### config.mk
export PLATFORM = ihp-sg13g2
export DESIGN_NAME = ram_arbiter_flat
export DESIGN_NICKNAME = d
export VERILOG_FILES = /design/src/rtl/bus_pkg.sv /design/src/rtl/ram_arbiter_if.sv /design/src/rtl/arb_pick.sv /design/src/rtl/ram_arbiter.sv /design/src/flat_wrapper.sv
export SDC_FILE = /design/constraint.sdc
export NUM_CORES = 1
export LEC_CHECK = 0
export ABC_AREA = 1
export BUFFER_PORTS_ARGS = -buffer_cell sg13g2_buf_2
export CAP_MARGIN = 20
export CORE_AREA = 18 18 81 84
export CTS_CLUSTER_SIZE = 8
export DETAILED_ROUTE_END_ITERATION = 16
export DIE_AREA = 0 0 99 102
export PLACE_DENSITY = 0.69
export SETUP_SLACK_MARGIN = 0.2
export SLEW_MARGIN = 20
export SYNTH_ARGS = -nofsm -noshare
export SYNTH_HDL_FRONTEND = slang
export SYNTH_SLANG_ARGS = --single-unit
### constraint.sdc
create_clock -name clk -period 1.55 [get_ports clk]
set_clock_uncertainty 0.15 [all_clocks]
set_input_delay 0.31 -clock clk [delete_from_list [all_inputs] [get_ports clk]]
set_output_delay 0.31 -clock clk [all_outputs]
set_load 0.02 [all_outputs]
### src/rtl/bus_pkg.sv
// Shared bus encodings: owner codes and arbiter FSM states.
// Also used by the bus controller.
package bus_pkg;
   typedef enum logic [1:0] {
      OWN_NONE = 2'd0,
      OWN_M68  = 2'd1,
      OWN_Z80  = 2'd2,
      OWN_VDP  = 2'd3
   } owner_e;

   typedef enum logic [1:0] {
      ST_IDLE    = 2'd0,
      ST_GRANT   = 2'd1,
      ST_RELEASE = 2'd2
   } state_e;

   // Encoding of the round-robin memory bit (which CPU was granted last)
   localparam logic LAST_M68 = 1'b0;
   localparam logic LAST_Z80 = 1'b1;
endpackage

### src/rtl/ram_arbiter_if.sv
// Request/grant bundle between the three bus masters and the RAM arbiter.
interface ram_arbiter_if;
   logic       vdp_req;
   logic       m68_req;
   logic       z80_req;
   logic       vdp_done;
   logic       m68_done;
   logic       z80_done;
   logic       vdp_gnt;
   logic       m68_gnt;
   logic       z80_gnt;
   logic [1:0] owner;
   logic       busy;
   logic       timeout_err;

   modport master (
      output vdp_req, m68_req, z80_req, vdp_done, m68_done, z80_done,
      input  vdp_gnt, m68_gnt, z80_gnt, owner, busy, timeout_err
   );

   modport slave (
      input  vdp_req, m68_req, z80_req, vdp_done, m68_done, z80_done,
      output vdp_gnt, m68_gnt, z80_gnt, owner, busy, timeout_err
   );
endinterface

### src/rtl/arb_pick.sv
// Combinational winner selection: VDP fixed priority, M68/Z80 round-robin.
module arb_pick
   import bus_pkg::*;
(
   input  logic [2:0] i_req,       // {vdp, z80, m68}
   input  logic       i_last_cpu,
   output owner_e     o_owner
);

   always_comb begin
      o_owner = OWN_NONE;
      if (i_req[2]) begin
         o_owner = OWN_VDP;
      end else if (i_req[1] && i_req[0]) begin
         // On a tie the CPU that was not served last wins
         o_owner = (i_last_cpu == LAST_Z80) ? OWN_M68 : OWN_Z80;
      end else if (i_req[0]) begin
         o_owner = OWN_M68;
      end else if (i_req[1]) begin
         o_owner = OWN_Z80;
      end
   end

endmodule

### src/rtl/ram_arbiter.sv
// Three-master RAM arbiter: IDLE -> GRANT -> RELEASE with hold timeout.
// All outputs are flops fed from next-state values.
module ram_arbiter
   import bus_pkg::*;
#(
   parameter int TIMEOUT_CYCLES = 255,
   parameter int CNT_W          = 8
) (
   input  logic          clk,
   input  logic          rst_n,
   ram_arbiter_if.slave  bus
);

   state_e             r_state, w_state_nxt;
   owner_e             r_owner, w_owner_nxt, w_pick;
   logic [CNT_W-1:0]   r_cnt, w_cnt_nxt;
   logic               r_last_cpu, w_last_nxt;
   logic               r_tmo, w_tmo_nxt;
   logic               r_vdp_gnt, r_m68_gnt, r_z80_gnt, r_busy;
   logic [2:0]         w_req;
   logic               w_own_req, w_own_done, w_hit_tmo;

   assign w_req     = {bus.vdp_req, bus.z80_req, bus.m68_req};
   assign w_hit_tmo = (r_cnt == CNT_W'(TIMEOUT_CYCLES - 1));

   arb_pick u_pick (
      .i_req      (w_req),
      .i_last_cpu (r_last_cpu),
      .o_owner    (w_pick)
   );

   // Only the current owner's req/done are observed
   always_comb begin
      w_own_req  = 1'b0;
      w_own_done = 1'b0;
      case (r_owner)
         OWN_M68: begin w_own_req = bus.m68_req; w_own_done = bus.m68_done; end
         OWN_Z80: begin w_own_req = bus.z80_req; w_own_done = bus.z80_done; end
         OWN_VDP: begin w_own_req = bus.vdp_req; w_own_done = bus.vdp_done; end
         default: begin w_own_req = 1'b0;        w_own_done = 1'b0;         end
      endcase
   end

   always_comb begin
      w_state_nxt = r_state;
      w_owner_nxt = r_owner;
      w_cnt_nxt   = r_cnt;
      w_last_nxt  = r_last_cpu;
      w_tmo_nxt   = 1'b0;
      case (r_state)
         ST_IDLE: begin
            w_owner_nxt = w_pick;
            if (w_pick != OWN_NONE) begin
               w_state_nxt = ST_GRANT;
               w_cnt_nxt   = '0;
               if (w_pick == OWN_M68) w_last_nxt = LAST_M68;
               if (w_pick == OWN_Z80) w_last_nxt = LAST_Z80;
            end
         end
         ST_GRANT: begin
            if (w_own_done || !w_own_req || w_hit_tmo) begin
               w_state_nxt = ST_RELEASE;
               w_owner_nxt = OWN_NONE;
               // Error only when the timeout alone forced the release
               w_tmo_nxt   = w_hit_tmo && !w_own_done && w_own_req;
            end else if (r_cnt != '1) begin
               w_cnt_nxt = r_cnt + 1'b1;
            end
         end
         ST_RELEASE: begin
            w_state_nxt = ST_IDLE;
            w_owner_nxt = OWN_NONE;
         end
         default: begin
            w_state_nxt = ST_IDLE;
            w_owner_nxt = OWN_NONE;
         end
      endcase
   end

   always_ff @(posedge clk) begin
      if (!rst_n) begin
         r_state    <= ST_IDLE;
         r_owner    <= OWN_NONE;
         r_cnt      <= '0;
         r_last_cpu <= LAST_Z80;
         r_tmo      <= 1'b0;
         r_vdp_gnt  <= 1'b0;
         r_m68_gnt  <= 1'b0;
         r_z80_gnt  <= 1'b0;
         r_busy     <= 1'b0;
      end else begin
         r_state    <= w_state_nxt;
         r_owner    <= w_owner_nxt;
         r_cnt      <= w_cnt_nxt;
         r_last_cpu <= w_last_nxt;
         r_tmo      <= w_tmo_nxt;
         r_vdp_gnt  <= (w_owner_nxt == OWN_VDP);
         r_m68_gnt  <= (w_owner_nxt == OWN_M68);
         r_z80_gnt  <= (w_owner_nxt == OWN_Z80);
         r_busy     <= (w_state_nxt != ST_IDLE);
      end
   end

   assign bus.vdp_gnt     = r_vdp_gnt;
   assign bus.m68_gnt     = r_m68_gnt;
   assign bus.z80_gnt     = r_z80_gnt;
   assign bus.owner       = r_owner;
   assign bus.busy        = r_busy;
   assign bus.timeout_err = r_tmo;

endmodule

### src/flat_wrapper.sv
// flat-port wrapper written by rule: the top's interface ports become plain ports
module ram_arbiter_flat import bus_pkg::*;
#(
   parameter int TIMEOUT_CYCLES = 255,
   parameter int CNT_W          = 8
)
  (clk, rst_n, bus_vdp_req, bus_m68_req, bus_z80_req, bus_vdp_done, bus_m68_done, bus_z80_done, bus_vdp_gnt, bus_m68_gnt, bus_z80_gnt, bus_owner, bus_busy, bus_timeout_err);
  ram_arbiter_if bus_i ();
  input  logic clk;
  input  logic rst_n;
  input wire logic [$bits(bus_i.vdp_req)-1:0] bus_vdp_req;
  input wire logic [$bits(bus_i.m68_req)-1:0] bus_m68_req;
  input wire logic [$bits(bus_i.z80_req)-1:0] bus_z80_req;
  input wire logic [$bits(bus_i.vdp_done)-1:0] bus_vdp_done;
  input wire logic [$bits(bus_i.m68_done)-1:0] bus_m68_done;
  input wire logic [$bits(bus_i.z80_done)-1:0] bus_z80_done;
  output wire logic [$bits(bus_i.vdp_gnt)-1:0] bus_vdp_gnt;
  output wire logic [$bits(bus_i.m68_gnt)-1:0] bus_m68_gnt;
  output wire logic [$bits(bus_i.z80_gnt)-1:0] bus_z80_gnt;
  output wire logic [$bits(bus_i.owner)-1:0] bus_owner;
  output wire logic [$bits(bus_i.busy)-1:0] bus_busy;
  output wire logic [$bits(bus_i.timeout_err)-1:0] bus_timeout_err;
  assign bus_i.vdp_req = bus_vdp_req;
  assign bus_i.m68_req = bus_m68_req;
  assign bus_i.z80_req = bus_z80_req;
  assign bus_i.vdp_done = bus_vdp_done;
  assign bus_i.m68_done = bus_m68_done;
  assign bus_i.z80_done = bus_z80_done;
  assign bus_vdp_gnt = bus_i.vdp_gnt;
  assign bus_m68_gnt = bus_i.m68_gnt;
  assign bus_z80_gnt = bus_i.z80_gnt;
  assign bus_owner = bus_i.owner;
  assign bus_busy = bus_i.busy;
  assign bus_timeout_err = bus_i.timeout_err;
  ram_arbiter #(.TIMEOUT_CYCLES(TIMEOUT_CYCLES), .CNT_W(CNT_W)) u_core (.clk(clk), .rst_n(rst_n), .bus(bus_i));
endmodule
==> run_results.csv, run 1 <==
group,metric,value,unit
status,status,"finished clean",
yosys,seq_area_frac_synth,48.6,%
timing,period_needed,1.23,ns
global_routing,grtUsagemetal4,0,%
critical_path,criticalPathCategory,"reg -> reg",
drt,wirelength,3.05,mm
drt,vias,898,
timing,final_hold_viol_count,0,
cts,clock_tree.htree_level_count,2,
cts,cts_tree,"built",
floorplan,taps,0,
floorplan,dieArea,10100,µm²
floorplan,io_pins,15,
critical_path,crit_arrival,1.15,ns
cts,clk_latency,0.20,ns
timing,rsz0062_at_grt,"false",
timing,slew_headroom,91.8,%
timing,setup_ws,0.319,ns
yosys,yosys_warnings,1,
global_routing,first_global_vias,867,
global_routing,grt-ovfl-total,0,
critical_path,start_kind,"flop",
drt,routed-wl-metal3,1.21,mm
pwr,peakVddDrop,2670,µV
timing,fin_crit_sh,79.4,%
drt,first_pass_iters,4,
yosys,synth-seq-cells,18,
cts,clk_pin_slew,0.07,ns
global_routing,antenna_found_initial,0,
timing,fmax,812,MHz
floorplan,start_util,45.3,%
cts,cts_root_buffer,"buf_2",
layout,final_cell_mix,"buf_2 (22), inv_1 (18), tiehi (18), nand2_1 (16), nor2_1 (14)",
layout,multi_input_area,811,µm²
floorplan,die_w,99,µm
placement,gp_congestion,0.436,
global_routing,top_usage_layer,"Metal2",
floorplan,die_h,102,µm
pwr,power.density,458,nW/µm²
layout,fin_nets,182,
placement,dp_hpwl,2.30,mm
critical_path,crit_path_end_kind,"flop",
drt,drc,0,
timing,worst_hold_slack,0.151,ns
global_routing,grt_first_pass_wirelength,5.02,mm
global_routing,grt_usage,4.62,%
drt,final_antenna_net_count,0,
cts,clkSinkCount,18,
layout,drive_above_1_share,24.7,%
drt,route.metal4.wl,82,µm
cts,cts_buffer_depth,2,
drt,via_per_inst,5.16,
drt,wl_metal2,1.75,mm
cts,cts_buffers,5,
layout,fillers,243,
yosys,netlist-cell-type-count,22,
global_routing,use_metal3,6.43,%
critical_path,required,1.47,ns
cts,hold_buffers,0,
timing,worst_slew_pin_slew,0.205,ns
floorplan,fp-row-count,17,
global_routing,grt_max_degree,9,
yosys,syn-cell-area,1820,µm²
layout,syn2layout_area_growth,20.5,%
placement,dp_slack,0.151,ns
timing,fin_tns_setup,0,ns
timing,drv_fanout,0,
global_routing,grt.metal2_usage,12.7,%
placement,io_buffers,14,
pwr,p_leak,119,nW
drt,drtIter0Drc,78,
yosys,synthCells,130,
layout,seq_area,891,µm²
timing,slew_violations,0,
run,maxCapViolations,0,
critical_path,cp_max_fo,6,
layout,final_util,54.6,%
yosys,syn_area_per_cell,14.0,µm²
drt,wl_per_cell,17.5,µm
timing,finalSetupViolCount,0,
layout,diodes,0,
layout,final_common_cell,"buf_2",
floorplan,core_area,4010,µm²
worst_hold_path,hold_class,"in -> reg",
## synthesized netlist by cell type (all sizes together)
library cell	number	area, µm²
inv	19	107
tiehi	1	7.26
nor4	2	21.8
nand3b	1	12.7
dfrbpq	18	882
o21ai	4	36.3
nand2b	3	27.2
nand4	7	76.2
nor3	6	54.4
nand3	5	45.4
buf	2	16.3
and2	2	18.1
nor2b	5	49.0
a21oi	14	132
nor2	20	163
nand2	21	167
## power breakdown
group          switching [mW]  internal [mW]
Clock                   0.110         0.0681
Combinational          0.0927         0.0545
Sequential             0.0150          0.662
## logic make-up after synthesis
group	after synthesis	synth area share (%)
compound gates	18	9.29
buf+inv	21	6.79
simple gates	72	35.0
other cells	1	0.400
flops	18	48.6
## flip-flops by register name, indices dropped and copies added (netlist names)
signal                  cells
u_core.r_state              2
u_core.bus.owner            2
u_core.r_last_cpu           1
u_core.r_cnt                8
u_core.bus.m68_gnt          1
u_core.bus.timeout_err      1
u_core.bus.vdp_gnt          1
u_core.bus.z80_gnt          1
u_core.bus.busy             1
## worst paths after layout
kind	start	endpoint	slack (ns)	cells past startpoint
worst max-delay path	u_core.r_cnt[1]	u_core.r_cnt[0]	0.32	10
worst min-delay path	rst_n	u_core.r_cnt[6]	0.15	3
worst max register to register	u_core.r_cnt[1]	u_core.r_cnt[0]	0.32	10
worst min register to register	u_core.r_cnt[7]	u_core.r_cnt[7]	0.16	2
## worst max-delay path, cell delays in order (launching register included)
cell	delay, ns
dfrbpq_2	0.22
buf_1	0.08
nand2_1	0.05
nor2_1	0.07
nand2_2	0.07
nand3_1	0.09
nand2_2	0.06
nand3_1	0.04
buf_2	0.12
nand2_1	0.07
a21oi_1	0.08
## timing repair
action                     CTS  global route
gates resized for setup      0            11
setup buffers                0             3
setup endpoints to repair    0             8
## per-layer routing
metal	vias up	part of all wire [%]
Metal2	379	58
Metal5	-	0
Metal3	15	40
Metal1	504	-
Metal4	0	2.7
## layout make-up
class	instances	share of cell area (%)
clock inverters	2	0.498
inverters	19	4.98
repair buffers	22	8.71
multi-input cells	90	37.1
flip-flops and latches	18	40.7
clock buffers	5	2.07
tie cells	18	5.97
## through the flow
stage | total power [mW] | cell area, µm² | std cells
6_report | 1.00 | 2190 | 174
5_1_grt | 1.06 | 2190 | 174
4_1_cts | 0.997 | 2140 | 171
3_5_place_dp | 0.825 | 2090 | 164
3_3_place_gp | 0.824 | 2090 | 164
2_1_floorplan | 0.775 | 1940 | 147
No activity file was read; power rests on OpenSTA's default activity.
==> inputs of run 2 (changes only) <==
==> constraint.sdc (replaced) <==
create_clock -name clk -period 1.2 [get_ports clk]
set_clock_uncertainty 0.15 [all_clocks]
set_input_delay 0.24 -clock clk [delete_from_list [all_inputs] [get_ports clk]]
set_output_delay 0.24 -clock clk [all_outputs]
set_load 0.02 [all_outputs]
==> run_results.csv, run 2 (synthesized netlist as in run 1, its figures left out) <==
group,metric,value,unit
floorplan,start_util,45.3,%
timing,rsz0062_at_grt,"true",
drt,wl_per_cell,18.7,µm
layout,fin_nets,219,
timing,final_hold_viol_count,0,
global_routing,grt_max_degree,9,
critical_path,cp_max_fo,6,
global_routing,grt_usage,5.80,%
critical_path,criticalPathCategory,"reg -> reg",
timing,setup_ws,0.0215,ns
timing,period_needed,1.18,ns
critical_path,crit_arrival,1.11,ns
critical_path,crit_start,"u_core.bus.owner[1]",
drt,drc,0,
critical_path,path_common_cell,"nor2_2",
run,maxCapViolations,0,
drt,vias,1146,
floorplan,core_area,4010,µm²
floorplan,die_h,102,µm
layout,drive_above_1_share,34.9,%
drt,via_per_inst,5.41,
placement,dp_slack,-0.0727,ns
cts,cts_buffer_depth,2,
layout,largest_register,"u_core.r_cnt",
worst_hold_path,hold_class,"in -> reg",
pwr,p_leak,99.0,nW
layout,diodes,0,
global_routing,antenna_found_initial,0,
cts,clk_latency,0.20,ns
cts,clkSinkCount,18,
global_routing,grt_first_pass_wirelength,6.45,mm
layout,final_common_cell,"buf_1",
cts,cts_buffers,5,
layout,final_cell_mix,"buf_1 (39), buf_2 (23), tiehi (18), inv_1 (13)",
critical_path,cpPeakStageDelay,0.22,ns
pwr,peakVddDrop,3530,µV
timing,worst_hold_slack,0.0846,ns
floorplan,taps,0,
drt,first_pass_iters,4,
pwr,power.density,533,nW/µm²
critical_path,start_kind,"flop",
cts,cts_tree,"built",
cts,clock_tree.htree_level_count,2,
global_routing,first_global_vias,1087,
timing,fin_tns_setup,0,ns
layout,fillers,220,
pwr,finalPower,1.40,mW
placement,dp_hpwl,2.50,mm
critical_path,r2r-start,"u_core.bus.owner[1]",
placement,io_buffers,14,
drt,final_antenna_net_count,0,
floorplan,io_pins,15,
floorplan,die_w,99,µm
cts,cts_root_buffer,"buf_2",
cts,hold_buffers,0,
layout,largest_reg_flops,8,
layout,syn2layout_area_growth,45.0,%
critical_path,crit_path_end_kind,"flop",
global_routing,grt-ovfl-total,0,
critical_path,required,1.13,ns
timing,finalSetupViolCount,0,
timing,worst_slew_pin_slew,0.197,ns
cts,clk_pin_slew,0.06,ns
floorplan,fp-row-count,17,
critical_path,worstPathCellList,"nand2_2, nor2_2, nor2_2, nand3_1, nand2_2, nand3_1, buf_4, nor2b_2, nor2b_1, nor2_2",
timing,drv_fanout,0,
layout,final_util,65.7,%
timing,slew_headroom,92.1,%
drt,drtIter0Drc,172,
floorplan,dieArea,10100,µm²
timing,fmax,849,MHz
drt,wirelength,3.96,mm
layout,multi_input_area,911,µm²
status,status,"finished clean",
worst_hold_path,min_from,"rst_n",
timing,slew_violations,0,
timing,fin_crit_sh,98.2,%
critical_path,crit_slowest_cell,"dfrbpq_2",
critical_path,rrSetupSlack,0.02,ns
layout,seq_area,894,µm²
placement,gp_congestion,0.436,
==> run 2: cell count changes in the layout (fill, tap and decap cells not counted), moves of 5 or more <==
cell | previous run | this run
a21oi_1 | 13 | 8
a21oi_2 | 1 | 6
buf_1 | 5 | 39
inv_1 | 18 | 13
nand2_1 | 16 | 10
nand2_2 | 5 | 11
==> run 2: critical path, delay by kind of cell (launching register included) <==
| family | cells | cell delay [ns] |
|---|---|---|
| and+or+nand+nor | 9 | 0.58 |
| buffers and inverters | 1 | 0.11 |
| DFF | 1 | 0.22 |
==> run 2: where the power goes <==
group / internal [mW] / switching [mW] / total, mW
sequential: 0.858 / 0.0187 / 0.877
clock: 0.0973 / 0.145 / 0.243
combinational: 0.121 / 0.162 / 0.283
==> run 2: what timing repair did <==
action                                  in CTS  in global routing
setup buffers                               21                  3
gates resized for setup                     25                  8
pin swaps                                   17                  1
endpoints found under the setup margin      16                 18
==> run 2: worst paths after layout <==
path / to / cells after the start
worst max-delay path: u_core.r_cnt[6] / 10
worst min-delay path: u_core.bus.owner[0] / 3
worst max register to register: u_core.r_cnt[6] / 10
worst min register to register: u_core.r_cnt[7] / 2
==> run 2: per-layer routing <==
metal	global-route usage, %	up-vias	wire length, µm
Metal3	7.13	82	1390
Metal5	0	-	0
Metal2	16.5	484	2200
Metal1	-	580	-
Metal4	0.564	0	377
==> run 2: final cells by class <==
class                           count  area share [%]
Multi-Input combinational cell     90            34.6
Timing Repair Buffer               59            19.0
Sequential cell                    18            34.0
Clock buffer                        6            2.00
Clock inverter                      2           0.414
Inverter                           19            5.03
Tie cell                           18            4.96
==> run 2: metrics by stage <==
stage          instance area (µm²)  std cells
6_report                      2630        212
5_1_grt                       2630        212
4_1_cts                       2580        209
3_5_place_dp                  2260        180
3_3_place_gp                  2260        180
2_1_floorplan                 1970        147
==> inputs of run 3 (changes only) <==
--- a/config.mk
+++ b/config.mk
@@ -6,13 +6,13 @@
 export NUM_CORES = 1
 export LEC_CHECK = 0
 export ABC_AREA = 1
-export BUFFER_PORTS_ARGS = -buffer_cell sg13g2_buf_2
 export CAP_MARGIN = 20
 export CORE_AREA = 18 18 81 84
 export CTS_CLUSTER_SIZE = 8
 export DETAILED_ROUTE_END_ITERATION = 16
 export DIE_AREA = 0 0 99 102
-export PLACE_DENSITY = 0.69
+export DONT_BUFFER_PORTS = 1
+export PLACE_DENSITY = 0.64
 export SETUP_SLACK_MARGIN = 0.2
 export SLEW_MARGIN = 20
 export SYNTH_ARGS = -nofsm -noshare
==> run_results.csv, run 3 (synthesized netlist as in run 1, its figures left out) <==
group,metric,value,unit
status,status,"finished, violations left",
status,violations,"hold timing",
placement,dp_slack,-0.00353,ns
cts,cts_buffers,5,
layout,fin_nets,193,
floorplan,taps,0,
layout,final_cell_mix,"buf_1 (28), tiehi (18), inv_1 (13), nand2_2 (13), nor2_2 (11)",
pwr,p_int,1.05,mW
floorplan,start_util,45.3,%
pwr,p_switching,0.296,mW
floorplan,io_pins,15,
layout,drive_above_1_share,34.9,%
placement,dpl_cell_area,2090,µm²
timing,slew_headroom,92.3,%
timing,setup_ws,0.00243,ns
floorplan,dieArea,10100,µm²
floorplan,fp-row-count,17,
timing,rsz0062_at_grt,"true",
critical_path,crit_path_end_kind,"flop",
pwr,p_seq_share,66.3,%
cts,clk_pin_slew,0.06,ns
run,maxCapViolations,0,
pwr,p_leak,107,nW
drt,wirelength,3.63,mm
cts,clk_latency,0.19,ns
drt,first_pass_iters,4,
timing,fin_crit_sh,99.8,%
drt,vias,992,
timing,drv_fanout,0,
timing,fmax,835,MHz
global_routing,first_global_vias,952,
global_routing,grt_max_degree,9,
cts,clock_tree.htree_level_count,2,
timing,worst_slew_pin_slew,0.193,ns
pwr,power.density,552,nW/µm²
floorplan,die_h,102,µm
layout,final_cell_area,2430,µm²
critical_path,rr_worst_depth,11,
global_routing,grt_first_pass_wirelength,5.70,mm
layout,final_common_cell,"buf_1",
global_routing,grt-ovfl-total,0,
timing,slew_violations,0,
critical_path,crit_arrival,1.12,ns
global_routing,antenna_found_initial,0,
cts,cts_buffer_depth,2,
layout,largest_reg_flops,8,
critical_path,start_kind,"flop",
placement,io_buffers,0,
cts,cts_root_buffer,"buf_2",
layout,diodes,0,
timing,period_needed,1.20,ns
pwr,sw_frac_of_total,22.1,%
placement,dp_hpwl,2.47,mm
pwr,combPwrFrac,16.4,%
drt,via_per_inst,5.33,
timing,final_hold_viol_count,4,
floorplan,die_w,99,µm
drt,final_antenna_net_count,0,
layout,syn2layout_area_growth,34.0,%
critical_path,required,1.12,ns
drt,drtIter0Drc,114,
placement,gp_congestion,0.436,
timing,finalSetupViolCount,0,
global_routing,grt_usage,5.27,%
layout,largest_register,"u_core.r_cnt",
critical_path,cp_max_fo,6,
pwr,peakVddDrop,6540,µV
drt,wl_per_cell,19.5,µm
drt,drc,0,
critical_path,criticalPathCategory,"reg -> reg",
cts,clkSinkCount,18,
timing,worst_hold_slack,-0.0173,ns
cts,cts_tree,"built",
worst_hold_path,hold_class,"in -> reg",
worst_hold_path,min_path_cells,2,
pwr,p_clk_share,17.3,%
floorplan,core_area,4010,µm²
==> run 3: through the flow <==
| step | utilization [%] | power (mW) | hold WS (ns) | std cells | TNS, ns |
|---|---|---|---|---|---|
| finish | 60.7 | 1.34 | -0.0173 | 186 | 0 |
| global route | 60.7 | 1.41 | -0.0414 | 186 | -0.589 |
| CTS | 57.4 | 1.32 | -0.0295 | 180 | 0 |
| detailed placement | 52.1 | 1.07 | 0.146 | 161 | -0.00353 |
| global placement | 52.1 | 1.07 | 0.151 | 161 | 0 |
| floorplan | - | 1.01 | 0.119 | 147 | 0 |
==> run 3: layer usage <==
layer	GRT usage, %	routed length, µm	vias to the layer above
Metal4	0.141	238	0
Metal5	0	0	-
Metal2	14.4	2040	421
Metal3	7.28	1340	39
Metal1	-	-	532
==> run 3: layout make-up <==
cell class / instances / area [µm²]
timing repair buffer: 33 / 276
clock buffer: 6 / 52.6
inverter: 19 / 132
tie: 18 / 131
multi-input combinational: 90 / 934
fill: 229 / 1580
clock inverter: 2 / 10.9
sequential: 18 / 896
==> run 3: what timing repair did <==
action,in CTS,in global routing
hold endpoints to repair,6,6
gates resized for setup,20,20
endpoints found under the setup margin,15,16
pin swaps,16,15
setup buffers,11,6
==> run 3: power groups by stage <==
stage | Clock [mW] | Combinational [mW] | Sequential, mW
floorplan | 0 | 0.110 | 0.897
global placement | 0 | 0.165 | 0.900
detailed placement | 0 | 0.167 | 0.902
CTS | 0.242 | 0.190 | 0.890
global route | 0.269 | 0.248 | 0.891
finish | 0.232 | 0.221 | 0.890
==> run 3: path summary, 6_finish.rpt <==
check | slack, ns | from | end
setup / recovery | 0.002 | u_core.r_cnt[0] | u_core.r_cnt[6]
hold / removal | -0.02 | rst_n | u_core.r_cnt[1]
setup reg to reg | 0.002 | u_core.r_cnt[0] | u_core.r_cnt[6]
hold reg to reg | 0.17 | u_core.r_cnt[7] | u_core.r_cnt[7]
==> run 3: critical path, cell delays in order (launching register included) <==
cell and delay, ns:
dfrbpq_2 0.23, inv_2 0.04, nand2_2 0.03, nor2_2 0.03
nand2_2 0.04, nand3_1 0.13, nand2_2 0.08, nand3_1 0.10
buf_4 0.12, nor2b_2 0.05, nor2b_1 0.04, nor2_2 0.04
